**config.mk**
```make
export PLATFORM = ihp-sg13g2
export DESIGN_NAME = apb4_req_bridge
export DESIGN_NICKNAME = d
export VERILOG_FILES = /design/src/rtl/apb4_req_bridge_pkg.sv /design/src/rtl/apb4_timeout_cnt.sv /design/src/rtl/apb4_req_bridge.sv
export SDC_FILE = /design/constraint.sdc
export NUM_CORES = 1
export LEC_CHECK = 0
export ABC_AREA = 1
export BUFFER_PORTS_ARGS = -buffer_cell sg13g2_buf_2
export CAP_MARGIN = 20
export CELL_PAD_IN_SITES_DETAIL_PLACEMENT = 0
export CELL_PAD_IN_SITES_GLOBAL_PLACEMENT = 2
export CORE_AREA = 35 35 211 214
export CTS_CLUSTER_DIAMETER = 30
export CTS_CLUSTER_SIZE = 6
export DETAILED_ROUTE_END_ITERATION = 12
export DIE_AREA = 0 0 246 249
export PLACE_DENSITY = 0.8
export SETUP_SLACK_MARGIN = 0.15
export SLEW_MARGIN = 40
export SYNTH_ARGS = -nofsm -noshare
export SYNTH_HDL_FRONTEND = slang
export SYNTH_HIERARCHICAL = 1
export SYNTH_SLANG_ARGS = --single-unit
```
**constraint.sdc**
```tcl
create_clock -name clk_i -period 3.3 [get_ports clk_i]
set_input_delay 0.66 -clock clk_i [delete_from_list [all_inputs] [get_ports clk_i]]
set_output_delay 0.66 -clock clk_i [all_outputs]
set_load 0.05 [all_outputs]
```
**src/rtl/apb4_req_bridge_pkg.sv**
```systemverilog
// Shared types and constants for the request-to-APB4 bridge.
// Holds the bridge FSM encoding and the default access timeout.
package apb4_req_bridge_pkg;

  typedef enum logic [1:0] {
    IDLE   = 2'd0,
    SETUP  = 2'd1,
    ACCESS = 2'd2,
    RESP   = 2'd3
  } state_e;

  localparam int unsigned DEFAULT_TIMEOUT = 256;

  // Counter width able to hold the values 0 .. limit-1 (limit >= 2).
  function automatic int unsigned cnt_width(input int unsigned limit);
    return (limit <= 2) ? 1 : $clog2(limit);
  endfunction

endpackage

```
**src/rtl/apb4_timeout_cnt.sv**
```systemverilog
// Access-phase watchdog: counts stalled ACCESS cycles and flags the last
// allowed one, so the bridge can abandon a slave that never responds.
module apb4_timeout_cnt
  import apb4_req_bridge_pkg::*;
#(
  parameter int unsigned LIMIT = DEFAULT_TIMEOUT
) (
  input  logic clk_i,
  input  logic rst_i,
  input  logic clear,
  input  logic enable,
  output logic expired
);

  localparam int unsigned W = cnt_width(LIMIT);
  localparam logic [W-1:0] LAST = W'(LIMIT - 1);

  logic [W-1:0] count;

  // NOTE: sequential state is written only with non-blocking assignments so
  // every flop samples pre-edge values regardless of block evaluation order.
  always_ff @(posedge clk_i or posedge rst_i) begin
    if (rst_i) begin
      count <= '0;
    end else if (clear) begin
      count <= '0;
    end else if (enable && !expired) begin
      count <= count + W'(1);
    end
  end

  assign expired = (count == LAST);

endmodule

```
**src/rtl/apb4_req_bridge.sv**
```systemverilog
// Converts a valid/ready request/response pair into single APB4 transfers,
// with a bounded ACCESS phase that ends in an error response on timeout.
module apb4_req_bridge
  import apb4_req_bridge_pkg::*;
#(
  parameter int unsigned ADDR_WIDTH = 32,
  parameter int unsigned DATA_WIDTH = 32,
  parameter int unsigned TIMEOUT    = DEFAULT_TIMEOUT
) (
  input  logic                    clk_i,
  input  logic                    rst_i,
  input  logic                    req_valid_i,
  output logic                    req_ready_o,
  input  logic                    req_write_i,
  input  logic [ADDR_WIDTH-1:0]   req_addr_i,
  input  logic [DATA_WIDTH-1:0]   req_wdata_i,
  input  logic [DATA_WIDTH/8-1:0] req_wstrb_i,
  output logic                    rsp_valid_o,
  input  logic                    rsp_ready_i,
  output logic [DATA_WIDTH-1:0]   rsp_rdata_o,
  output logic                    rsp_err_o,
  output logic [ADDR_WIDTH-1:0]   paddr_o,
  output logic [2:0]              pprot_o,
  output logic                    psel_o,
  output logic                    penable_o,
  output logic                    pwrite_o,
  output logic [DATA_WIDTH-1:0]   pwdata_o,
  output logic [DATA_WIDTH/8-1:0] pstrb_o,
  input  logic                    pready_i,
  input  logic [DATA_WIDTH-1:0]   prdata_i,
  input  logic                    pslverr_i
);

  localparam int unsigned STRB_WIDTH = DATA_WIDTH / 8;

  state_e                  state;
  state_e                  state_next;
  logic                    accept;
  logic                    tmo_expired;
  logic                    hold_write;
  logic [ADDR_WIDTH-1:0]   hold_addr;
  logic [DATA_WIDTH-1:0]   hold_wdata;
  logic [STRB_WIDTH-1:0]   hold_strb;
  logic [DATA_WIDTH-1:0]   rsp_rdata;
  logic                    rsp_err;

  assign accept = req_valid_i && req_ready_o;

  always_ff @(posedge clk_i or posedge rst_i) begin
    if (rst_i) begin
      state <= IDLE;
    end else begin
      state <= state_next;
    end
  end

  // NOTE: every signal assigned here gets a default first, so no path through
  // the case statement can leave one unassigned and infer a latch.
  always_comb begin
    state_next  = state;
    req_ready_o = 1'b0;
    psel_o      = 1'b0;
    penable_o   = 1'b0;
    rsp_valid_o = 1'b0;
    case (state)
      IDLE: begin
        req_ready_o = 1'b1;
        if (accept) state_next = SETUP;
      end
      SETUP: begin
        psel_o     = 1'b1;
        state_next = ACCESS;
      end
      ACCESS: begin
        psel_o    = 1'b1;
        penable_o = 1'b1;
        if (pready_i || tmo_expired) state_next = RESP;
      end
      RESP: begin
        rsp_valid_o = 1'b1;
        if (rsp_ready_i) state_next = IDLE;
      end
      default: state_next = IDLE;
    endcase
  end

  // Read requests carry zero data and strobes onto the bus.
  always_ff @(posedge clk_i or posedge rst_i) begin
    if (rst_i) begin
      hold_write <= 1'b0;
      hold_addr  <= '0;
      hold_wdata <= '0;
      hold_strb  <= '0;
    end else if (accept) begin
      hold_write <= req_write_i;
      hold_addr  <= req_addr_i;
      hold_wdata <= req_write_i ? req_wdata_i : '0;
      hold_strb  <= req_write_i ? req_wstrb_i : '0;
    end
  end

  // Slave response is only sampled on the completing ACCESS cycle; a ready
  // slave on the limit cycle wins over the timeout.
  always_ff @(posedge clk_i or posedge rst_i) begin
    if (rst_i) begin
      rsp_rdata <= '0;
      rsp_err   <= 1'b0;
    end else if (state == ACCESS) begin
      if (pready_i) begin
        rsp_rdata <= hold_write ? '0 : prdata_i;
        rsp_err   <= pslverr_i;
      end else if (tmo_expired) begin
        rsp_rdata <= '0;
        rsp_err   <= 1'b1;
      end
    end
  end

  apb4_timeout_cnt #(
    .LIMIT (TIMEOUT)
  ) u_timeout_cnt (
    .clk_i   (clk_i),
    .rst_i   (rst_i),
    .clear   (state == SETUP),
    .enable  ((state == ACCESS) && !pready_i),
    .expired (tmo_expired)
  );

  assign paddr_o     = hold_addr;
  assign pwrite_o    = hold_write;
  assign pwdata_o    = hold_wdata;
  assign pstrb_o     = hold_strb;
  assign pprot_o     = 3'b000;
  assign rsp_rdata_o = rsp_rdata;
  assign rsp_err_o   = rsp_err;

endmodule

```
Word-level counts from Yosys, hierarchy flattened:

Cells that the tools add are included.

* add/subtract/negate cells: 1
* equal/unequal tests: 7
* multiplexer cells: 17
* reductions and logical operators: 12

Operators with widths (number)
* 32-bit 2-to-1 mux: 4
* 8-bit 2-to-1 mux: 2
* 8-bit by 1-bit adder with 8-bit output, second input constant: 1
* 8-bit == test, second input constant: 1
* 2-bit one-hot mux with 4 select lines: 1
* 1-bit 2-to-1 mux: 6
* 2-bit 2-to-1 mux: 3
* 2-bit inequality test, second input constant: 3
* 2-bit == test, second input constant: 2
* 4-bit 2-to-1 mux: 1
* 2-bit nonzero test: 2
* 1-bit logical AND: 3
* 3-bit AND reduction: 1
* 2-bit by 1-bit == test with 1-bit output, second input constant: 1
* 1-bit zero test: 2
* 2-bit zero test: 1
* 2-bit AND reduction: 1
* 2-bit OR reduction: 1
* 1-bit logical OR: 1

* register bits: 112
* output and inout bits: 109

Longest topological paths before layout:

Gate-level depths: netlist of the first run.

* depth in word-level cells: 5
* gate-level depth with buffers: 10
* mapped depth without buffers: 9

Modules after synthesis:

The synthesis of the first run kept the hierarchy.

By module, submodules not included
* apb4_req_bridge: times used 1, cells an instance 534, area each 8613.0 um^2, seq. area each 5094.8 um^2
* apb4_timeout_cnt: times used 1, cells an instance 61, area each 814.7 um^2, seq. area each 391.9 um^2

Worst setup path after synthesis of the first run:

No wires, ideal clock.

* path kind: register to output
* from: register state[1]
* to: output port psel_o
* arrival time: 0.758 ns
* slack: 1.882 ns
* cell stages (with the launch flop): 5
* path through: dfrbpq_1 > inv_1 > nor2_2 > nor2_1 > inv_1

* word-level cells in the longest chain between the ends: 3
* elaborated cells on any way between the ends: 4

RTL lines
* start, declared: line apb4_req_bridge.sv:36 `state_e state;`
* start signal, assigned: line apb4_req_bridge.sv:53 `state <= state_next;`
* 2-bit == test or 2-bit by 1-bit == test with 1-bit output (tied branches): line apb4_req_bridge.sv:65 `case (state)`
* 2-bit OR reduction (no source line) (*)
* 1-bit 2-to-1 mux (*): line apb4_req_bridge.sv:65
* end, declared: line apb4_req_bridge.sv:24 `output logic psel_o,`

Mark *: on every way between the ends. The rest lies on a longest branch, timed or not.

Final worst setup path of the first run:

* from: register u_timeout_cnt.count[0]
* to: register rsp_rdata[4] (netlist: rsp_rdata_o[4])

* word-level cells in the longest chain between the ends: 3

RTL lines
* start, declared: line apb4_timeout_cnt.sv:18 `logic [W-1:0] count;`
* start signal, assigned: line apb4_timeout_cnt.sv:28 `count <= count + W'(1);`
* 8-bit == test: line apb4_timeout_cnt.sv:32 `assign expired = (count == LAST);`
* via tmo_expired: line apb4_req_bridge.sv:39 `logic tmo_expired;`
* 2-bit nonzero test (no source line)
* 2-bit AND reduction (no source line)
* end signal, assigned: line apb4_req_bridge.sv:110 `rsp_rdata <= hold_write ? '0 : prdata_i;`
* end, declared: line apb4_req_bridge.sv:44 `logic [DATA_WIDTH-1:0] rsp_rdata;`

The timed path passes the listed nets, and every way through them passes these cells.
A chain may end at the register's enable or synchronous reset.

==> results.yml, run 1 <==
timing:
  setup-violations-final: 0
  setup_tns_ns: 0
  period_minus_slack_ns: 1.804
  slew_headroom_pct: 88.48
  fmax_ghz: 0.5543
  final_max_slew_viol_count: 0
  period_share_pct: 54.67
  final_hold_viol_count: 0
  holdWs_ns: 0.2846
  tightest_slew_ns: 0.2889
  drv_fanout: 1
  finClkSkew_ns: 0.001943
  rsz0062_at_grt: "no"
  fin_ws_ns: 1.496
route:
  first_pass_iters: 4
  wl_per_cell_microns: 30.89
  drt-vias-per-instance: 5.157
  wl_mm: 26.35
  drc_errors: 0
  drtIter0Drc: 147
  num_vias: 4399
  wl_metal2_mm: 13.33
  routed-wl-metal3_mm: 12.97
  ant_nets: 0
  metal4_wirelength_microns: 51
min_path:
  whs_path_depth: 2
  hp-class: "reg -> reg"
finish:
  diodes: 0
  nets: 962
  finalNonFillerCells: 853
  area_growth_pct: 28.29
  fill_cells: 1974
  drive_above_1_share_pct: 29.19
floorplan:
  core-area_sq_mm: 0.03055
  initial_utilization_pct: 30.86
  n_tap_cell: 0
  die-area_sq_mm: 0.06125
  die_h_microns: 249
  dieWidth_microns: 246
  pin_count: 216
  num_rows: 46
yosys:
  syn_area_per_cell_sq_um: 15.84
  syn_area_sq_mm: 0.009428
  synth_compound_area_share_pct: 0.1925
  ys_types: 21
  synthTopCellsByArea: "dfrbpq_1 (58%), nand2_1 (24%), nand2b_1 (3.8%), nor2b_1 (3.3%), nand2_2 (1.6%)"
  ys_ff_latch: 112
  synth_top_area_cell: "dfrbpq_1"
  synth_cells: 595
  synth-simple-area-share_pct: 35.66
  synthMuxAreaShare_pct: 0
  synth_comb_area_leader: "simple AND/OR/NAND/NOR gates"
  yosysTopAreaCellShare_pct: 58.20
  yosysSeqAreaShare_pct: 58.20
  ys_warn_count: 4
  synth_xor_area_share_pct: 0
run_status:
  status: "complete, but fails checks"
  failed_checks: "max-fanout violations"
critical_path:
  startpoint_type: "flop"
  path_class: "reg -> reg"
  reg2regPathDepth: 12
  cp-end-kind: "flop"
  crit_arrival_ns: 1.99
  worstPathMaxFanout: 8
  crit_start: "u_timeout_cnt/count[0]$_DFFE_PP0P_"
  r2r_end: "rsp_rdata_o[4]$_DFFE_PP0P_"
  reg2reg_from: "u_timeout_cnt/count[0]$_DFFE_PP0P_"
  crit_end: "rsp_rdata_o[4]$_DFFE_PP0P_"
  regToRegSetupSlack_ns: 1.50
  worst_ep_required_time_ns: 3.48
placement:
  gp_congestion: 0.5831
  hpwl_mm: 22.53
  dp_cells: 836
  pre_cts_slack_ns: 1.406
  port_buffers: 212
cts:
  cts.sinks: 112
  clk_pin_slew_ns: 0.03
  cts_tree: "built"
  cts_buffers: 17
  clock_tree.buffer_depth: 2
  htreeDepth: 4
  cts_setup_buffers: 0
  ctsHoldBuffers: 0
  cts-resized-gates: 0
  cts_root_buffer: "buf_8"
  clk_latency_ns: 0.30
global_routing:
  overflow: 0
  grt_pass1_wl_mm: 37.17
  grtUsageTotal_pct: 5.591
  grt_pass1_vias: 4941
  antenna_found_initial: 0
  grt_start_max_net_pins: 17
power_and_ir_drop:
  vdd.ir_drop.worst_mv: 9.645
  p_leak_nw: 1214
  pwr_density_cell_mw_per_mm2: 486.8
run:
  cap_violations: 0
[Yosys cell counts (all sizes together)]
| master | instances |
|---|---|
| nand2 | 325 |
| dfrbpq | 112 |
| nand2b | 39 |
| nor2b | 34 |
| buf | 31 |
| inv | 18 |
| nor2 | 17 |
| nand3 | 8 |
| nor3 | 6 |
| a21oi | 2 |
| nand4 | 2 |
| tielo | 1 |
[worst max-delay path, stage by stage (launching register included)]
cell	delay, ns
dfrbpq_1	0.21
nand3_1	0.16
nor3_2	0.15
nand4_1	0.29
inv_1	0.08
nor2_1	0.06
inv_1	0.04
nand2_2	0.11
buf_1	0.16
buf_1	0.15
buf_1	0.16
nand2_1	0.06
nand2_1	0.05
[cell type report]
type,instances,area [sq um],area share [%]
flip-flops and latches,112,5487,45.36
multi-input cells,433,3380,27.95
repair buffers,270,2344,19.38
clock buffers,17,749.3,6.196
inverters,18,112.5,0.9301
tie cells,3,21.77,0.1800
[kinds of logic after synthesis]
group	count (synthesis)
buffers and inverters	49
flip-flops	112
AO/OA/AOI/OAI	2
other	1
AND/OR/NAND/NOR	431
[where the power goes]
group | switching (W) | internal, W | total (W)
registers | 0.000184 | 0.00257 | 0.00275
logic | 0.00148 | 0.000553 | 0.00203
clock network | 0.000379 | 0.000726 | 0.00111
[metal layers]
layer	share of wire [%]	up-vias	global-route usage, %
Metal1	-	2396	-
Metal3	49	25	10.10
Metal5	0	-	0
Metal2	51	1976	12.48
Metal4	0.19	2	0
[sequential cells by signal (all words and copies together), names as in the netlist]
name	count
pwdata_o	32
rsp_err_o	1
u_timeout_cnt/count	8
pwrite_o	1
pstrb_o	4
rsp_rdata_o	32
paddr_o	32
state	2
[layout by cell type, fill, tap and decap left out]
cell type  count
inv_2          1
nand3_1        8
buf_2        212
dfrbpq_1     112
buf_1         58
nor2b_1       34
nand2_2       14
a21oi_1        2
inv_8          1
buf_16        16
nand4_1        2
nor3_1         5
nor2_2         3
inv_1         16
nand2b_1      39
nor3_2         1
buf_8          1
nor2_1        14
tielo          3
nand2_1      311
[through the flow]
step / total power (W) / instance area (sq um) / util [%]
after floorplan: 0.004165 / 9442 / -
after global placement: 0.004819 / 11350 / 37.14
after detailed placement: 0.004839 / 11350 / 37.14
after CTS: 0.005960 / 12090 / 39.59
after global routing: 0.006164 / 12090 / 39.59
final: 0.005887 / 12090 / 39.59
[worst min path at each step]
| stage | slack [ns] | endpoint | start |
|---|---|---|---|
| after floorplan | 0.26 | u_timeout_cnt/count[7]$_DFFE_PP0P_ | u_timeout_cnt/count[7]$_DFFE_PP0P_ |
| after global placement | 0.27 | u_timeout_cnt/count[7]$_DFFE_PP0P_ | u_timeout_cnt/count[7]$_DFFE_PP0P_ |
| after detailed placement | 0.28 | rsp_rdata_o[6]$_DFFE_PP0P_ | rsp_rdata_o[6]$_DFFE_PP0P_ |
| after CTS | 0.29 | rsp_rdata_o[6]$_DFFE_PP0P_ | rsp_rdata_o[6]$_DFFE_PP0P_ |
| after global routing | 0.30 | rsp_rdata_o[25]$_DFFE_PP0P_ | rsp_rdata_o[25]$_DFFE_PP0P_ |
| final | 0.28 | rsp_rdata_o[19]$_DFFE_PP0P_ | rsp_rdata_o[19]$_DFFE_PP0P_ |
No activity file was read; power rests on OpenSTA's default activity.
==> inputs of run 2 (changes only) <==
- ABC_AREA: 1 -> 0
- CORE_AREA: 35 35 211 214 -> 35 35 208 211
- DIE_AREA: 0 0 246 249 -> 0 0 243 246
- PLACE_DENSITY: 0.8 -> 0.75
- clock period: 3.3 -> 1.6 ns (I/O delays scaled with it)
==> results.yml, run 2 <==
route:
  ant_nets: 0
  num_vias: 3380
  first_pass_iters: 4
  drc_errors: 0
  wl_per_cell_microns: 38.31
  drt-vias-per-instance: 5.478
  wl_mm: 23.64
  drtIter0Drc: 110
yosys:
  ys_types: 30
  synth_ff_type: "dfrbpq_1"
  ys_warn_count: 4
  yosysSeqAreaShare_pct: 62.20
  ys_ff_latch: 112
  synthTopCellsByCount: "dfrbpq_1 (112), mux2_1 (99), and2_1 (70)"
  syn_area_per_cell_sq_um: 24.57
  yosysTopAreaCellShare_pct: 62.20
  synth_top_area_cell: "dfrbpq_1"
  synthTopCellsByArea: "dfrbpq_1 (62%), mux2_1 (20%), and2_1 (7.2%), buf_8 (2.9%), a21oi_1 (0.82%)"
  syn_area_sq_mm: 0.008822
  yosysMostFrequentCell: "dfrbpq_1"
  synth_cells: 359
run:
  cap_violations: 0
floorplan:
  num_rows: 45
  die-area_sq_mm: 0.05978
  core-area_sq_mm: 0.02939
  initial_utilization_pct: 30.01
  dieWidth_microns: 243
  pin_count: 216
  die_h_microns: 246
  n_tap_cell: 0
timing:
  final_hold_viol_count: 0
  holdWs_ns: 0.1585
  finClkSkew_ns: 0.004514
  period_share_pct: 80.60
  tightest_slew_ns: 0.2589
  final_max_slew_viol_count: 0
  rsz0062_at_grt: "no"
  period_minus_slack_ns: 1.290
  setup-violations-final: 0
  fmax_ghz: 0.7754
  drv_fanout: 1
  slew_headroom_pct: 89.68
  setup_tns_ns: 0
critical_path:
  r2r_end: "rsp_rdata_o[26]$_DFFE_PP0P_"
  reg2reg_from: "u_timeout_cnt/count[6]$_DFFE_PP0P_"
  cp-end-kind: "flop"
  worstPathMaxFanout: 8
  path_class: "reg -> reg"
  reg2regPathDepth: 7
  worst_path_most_repeated_cell: "nor2_2"
  critical_path_buf_inv_count: 2
  crit_arrival_ns: 1.47
  slowest_delay_ns: 0.21
  critical_path_cell_count: 7
  startpoint_type: "flop"
  crit_family: "simple AND/OR/NAND/NOR gates"
  cp_slowest_cell: "dfrbpq_1"
  worst_ep_required_time_ns: 1.78
  regToRegSetupSlack_ns: 0.31
  crit_chain: "and3_2, and4_1, nor2_2, nor2_2, buf_8, buf_2, mux2_1"
global_routing:
  antenna_found_initial: 0
  grt_pass1_vias: 3955
  grtUsageTotal_pct: 5.223
  grt_pass1_wl_mm: 33.10
  grt_start_max_net_pins: 17
  overflow: 0
finish:
  area_growth_pct: 31.10
  layout_commonest_cell: "buf_2"
  final_cell_area_sq_mm: 0.01157
  diodes: 0
  drive_above_1_share_pct: 40.52
  layout_common_cells: "buf_2 (217), dfrbpq_1 (112), mux2_1 (99)"
  fill_cells: 1814
  nets: 726
  fin_util_pct: 39.35
power_and_ir_drop:
  swShare_pct: 32.92
  p_int_w: 0.008740
  p_seq_share_pct: 46.2
  pwr_density_cell_mw_per_mm2: 1127
  power_frac_clock_pct: 17.3
  power_w: 0.01303
  p_leak_nw: 1195
  switchingPower_w: 0.004289
  vdd.ir_drop.worst_mv: 7.967
  comb_power_share_pct: 36.4
cts:
  clock_tree.buffer_depth: 2
  cts-resized-gates: 0
  cts_setup_buffers: 0
  clk_pin_slew_ns: 0.03
  ctsHoldBuffers: 0
  cts_root_buffer: "buf_8"
  clk_latency_ns: 0.30
  cts.sinks: 112
  htreeDepth: 4
  cts_tree: "built"
  cts_buffers: 17
run_status:
  failed_checks: "max-fanout violations"
  status: "complete, but fails checks"
min_path:
  hp-class: "in -> reg"
  whs_path_depth: 2
  holdPathEnd: "state[1]$_DFFE_PP0P_"
  min_from: "rsp_ready_i"
placement:
  gp_congestion: 0.5798
  hpwl_mm: 20.50
  port_buffers: 212
  placed_cell_area_sq_mm: 0.01082
-- run 2: cell count changes after synthesis, sizes merged, moves of 5 or more --
cell,previous run,this run
a21oi,2,8
and2,0,71
buf,31,22
inv,18,8
mux2,0,101
nand2,325,3
nand2b,39,3
nand3,8,3
nor2,17,6
nor2b,34,4
-- run 2: per-layer routing --
metal | vias to the layer above | track usage [%] | wire, microns
Metal5 | - | 0 | 0
Metal4 | 0 | 0 | 33
Metal3 | 10 | 9.047 | 11300
Metal2 | 1542 | 12.10 | 12300
Metal1 | 1828 | - | -
-- run 2: layout make-up --
type                            count  area [sq um]  area share [%]
Clock buffer                       17         749.3           6.479
Inverter                            8         45.36          0.3922
Multi-Input combinational cell    216          2936           25.38
Sequential cell                   112          5487           47.44
Tie cell                            3         21.77          0.1883
Timing Repair Buffer              261          2326           20.11
-- run 2: cell families after synthesis --
kind of cell    Yosys count  share of synthesized area (%)
flops                   112                          62.20
simple gates            102                          10.98
mux                     101                          20.81
buf+inv                  30                          4.443
compound gates           13                          1.480
other cells               1                        0.08227
-- run 2: worst max-delay path by stage --
stage	start	end
finish	u_timeout_cnt/count[6]$_DFFE_PP0P_	rsp_rdata_o[26]$_DFFE_PP0P_
global route	u_timeout_cnt/count[3]$_DFFE_PP0P_	rsp_rdata_o[25]$_DFFE_PP0P_
CTS	state[0]$_DFFE_PP0P_	psel_o
detailed placement	u_timeout_cnt/count[3]$_DFFE_PP0P_	rsp_rdata_o[17]$_DFFE_PP0P_
global placement	u_timeout_cnt/count[3]$_DFFE_PP0P_	rsp_rdata_o[17]$_DFFE_PP0P_
floorplan	rst_i	paddr_o[0]$_DFFE_PP0P_
-- run 2: metrics by stage --
stage                     worst slack [ns]  std cells
final                               0.3104        617
after global routing                0.2195        617
after CTS                           0.2993        617
after global placement              0.3351        600
after floorplan                     0.1622        361
after detailed placement            0.3013        600
-- run 2: power by group through the flow --
stage | registers (W) | clock network (W) | logic [W]
floorplan | 0.00792 | 0 | 0.00143
detailed placement | 0.00608 | 0 | 0.00482
CTS | 0.00606 | 0.00231 | 0.00482
finish | 0.00602 | 0.00226 | 0.00475
global route | 0.00615 | 0.00241 | 0.00499
global placement | 0.00607 | 0 | 0.00481
==> inputs of run 3 (changes only) <==
- CORE_AREA: 35 35 208 211 -> 35 35 200 203
- DIE_AREA: 0 0 243 246 -> 0 0 235 238
- PLACE_DENSITY: 0.75 -> 0.79
- clock period: 1.6 -> 1.3 ns (I/O delays scaled with it)
==> results.yml, run 3 (same netlist as run 2, synthesis figures left out) <==
run_status:
  failed_checks: "max-fanout violations"
  status: "complete, but fails checks"
cts:
  ctsHoldBuffers: 0
  clock_tree.buffer_depth: 2
  clk_pin_slew_ns: 0.03
  cts_root_buffer: "buf_8"
  cts_tree: "built"
  htreeDepth: 4
  cts.sinks: 112
  clk_latency_ns: 0.31
  cts_buffers: 17
floorplan:
  pin_count: 216
  core-area_sq_mm: 0.02676
  num_rows: 43
  dieWidth_microns: 235
  die_h_microns: 238
  n_tap_cell: 0
  initial_utilization_pct: 32.96
  die-area_sq_mm: 0.05593
critical_path:
  cp-end-kind: "flop"
  crit_arrival_ns: 1.33
  path_class: "reg -> reg"
  worstPathMaxFanout: 5
  startpoint_type: "flop"
  cp_slowest_cell: "dfrbpq_2"
  crit_family: "simple AND/OR/NAND/NOR gates"
  critical_path_buf_inv_count: 2
  worst_path_most_repeated_cell: "nor2_2"
  crit_chain: "and3_2, and4_1, nor2_2, nor2_2, buf_8, buf_2, mux2_2"
  slowest_delay_ns: 0.19
  worst_ep_required_time_ns: 1.49
timing:
  finClkSkew_ns: 0.008553
  final_max_slew_viol_count: 0
  tightest_slew_ns: 0.2330
  setup-violations-final: 0
  final_hold_viol_count: 0
  period_share_pct: 87.91
  fmax_ghz: 0.8750
  drv_fanout: 1
  slew_headroom_pct: 90.71
  rsz0062_at_grt: "yes"
  period_minus_slack_ns: 1.143
route:
  wl_per_cell_microns: 38.10
  drtIter0Drc: 126
  ant_nets: 0
  num_vias: 3453
  drc_errors: 0
  drt-vias-per-instance: 5.472
  first_pass_iters: 6
  wl_mm: 24.04
global_routing:
  grt_pass1_wl_mm: 33.29
  grt_pass1_vias: 3935
  grtUsageTotal_pct: 5.610
  overflow: 0
  grt_start_max_net_pins: 17
  antenna_found_initial: 0
finish:
  area_growth_pct: 34.70
  layout_common_cells: "buf_2 (222), dfrbpq_1 (108), mux2_1 (99)"
  layout_commonest_cell: "buf_2"
  drive_above_1_share_pct: 43.26
  nets: 740
  final_cell_area_sq_mm: 0.01188
  fin_util_pct: 44.40
  diodes: 0
  fill_cells: 1566
placement:
  gp_congestion: 0.5887
  placed_cell_area_sq_mm: 0.01095
  hpwl_mm: 20.67
  port_buffers: 212
power_and_ir_drop:
  power_w: 0.01632
  vdd.ir_drop.worst_mv: 7.849
  p_leak_nw: 1026
  pwr_density_cell_mw_per_mm2: 1374
run:
  cap_violations: 0
min_path:
  hp-class: "in -> reg"
==> run 3: changes by cell type in the layout (fill, tap and decap cells not counted) <==
cell,previous run,this run
and4_1,3,2
inv_1,7,6
nand2_2,2,3
buf_2,217,222
buf_1,40,38
buf_8,2,14
nand2_1,1,0
dfrbpq_2,0,4
dfrbpq_1,112,108
inv_4,0,1
buf_4,3,2
and4_2,0,1
==> run 3: through the flow <==
stage                     cells  TNS, ns  hold slack, ns  setup slack, ns
after floorplan             361        0          0.2798           0.1932
after global placement      601        0          0.2866          0.06009
after detailed placement    602   -1.375          0.2901          -0.1760
after CTS                   623        0         0.08760           0.1503
after global routing        631        0         0.08207          0.08724
final                       631        0          0.1027           0.1572
==> run 3: area by class of cell <==
class / instances / area, sq um / share of cell area, %
clock buffer: 17 / 749.3 / 6.306
inverter: 8 / 50.80 / 0.4275
multi-input combinational: 216 / 2941 / 24.75
sequential: 112 / 5494 / 46.24
tie: 3 / 21.77 / 0.1832
timing repair buffer: 275 / 2625 / 22.10
==> run 3: report_power, final <==
| part | internal, W | switching [W] | total, W |
|---|---|---|---|
| clock | 0.00184 | 0.000940 | 0.00278 |
| combinational | 0.00227 | 0.00386 | 0.00613 |
| sequential | 0.00686 | 0.000545 | 0.00741 |
==> run 3: metal layers <==
layer | up-vias | global-route usage, % | wire length [microns]
Metal2 | 1577 | 13.69 | 13180
Metal1 | 1858 | - | -
Metal4 | 0 | 0 | 115
Metal3 | 18 | 9.154 | 10740
Metal5 | - | 0 | 0
==> run 3: worst paths after layout <==
| check | startpoint | endpoint | slack, ns | cells past startpoint |
|---|---|---|---|---|
| setup / recovery | u_timeout_cnt/count[5]$_DFFE_PP0P_ | rsp_rdata_o[22]$_DFFE_PP0P_ | 0.16 | 7 |
| hold / removal | rsp_ready_i | state[1]$_DFFE_PP0P_ | 0.10 | 2 |
| setup reg to reg | u_timeout_cnt/count[5]$_DFFE_PP0P_ | rsp_rdata_o[22]$_DFFE_PP0P_ | 0.16 | 7 |
| hold reg to reg | rsp_err_o$_DFFE_PP0P_ | rsp_err_o$_DFFE_PP0P_ | 0.30 | 2 |
| max in group asynchronous | rst_i | paddr_o[3]$_DFFE_PP0P_ | 0.68 | 4 |
| min in group asynchronous | rst_i | rsp_rdata_o[6]$_DFFE_PP0P_ | 0.31 | 3 |
==> run 3: repair_timing <==
item / 4_1_cts / 5_1_grt
pin swaps: 4 / 3
endpoints found under the setup margin: 33 / 41
gates resized for setup: 16 / 2
gates cloned: 0 / 0
setup buffers: 4 / 8
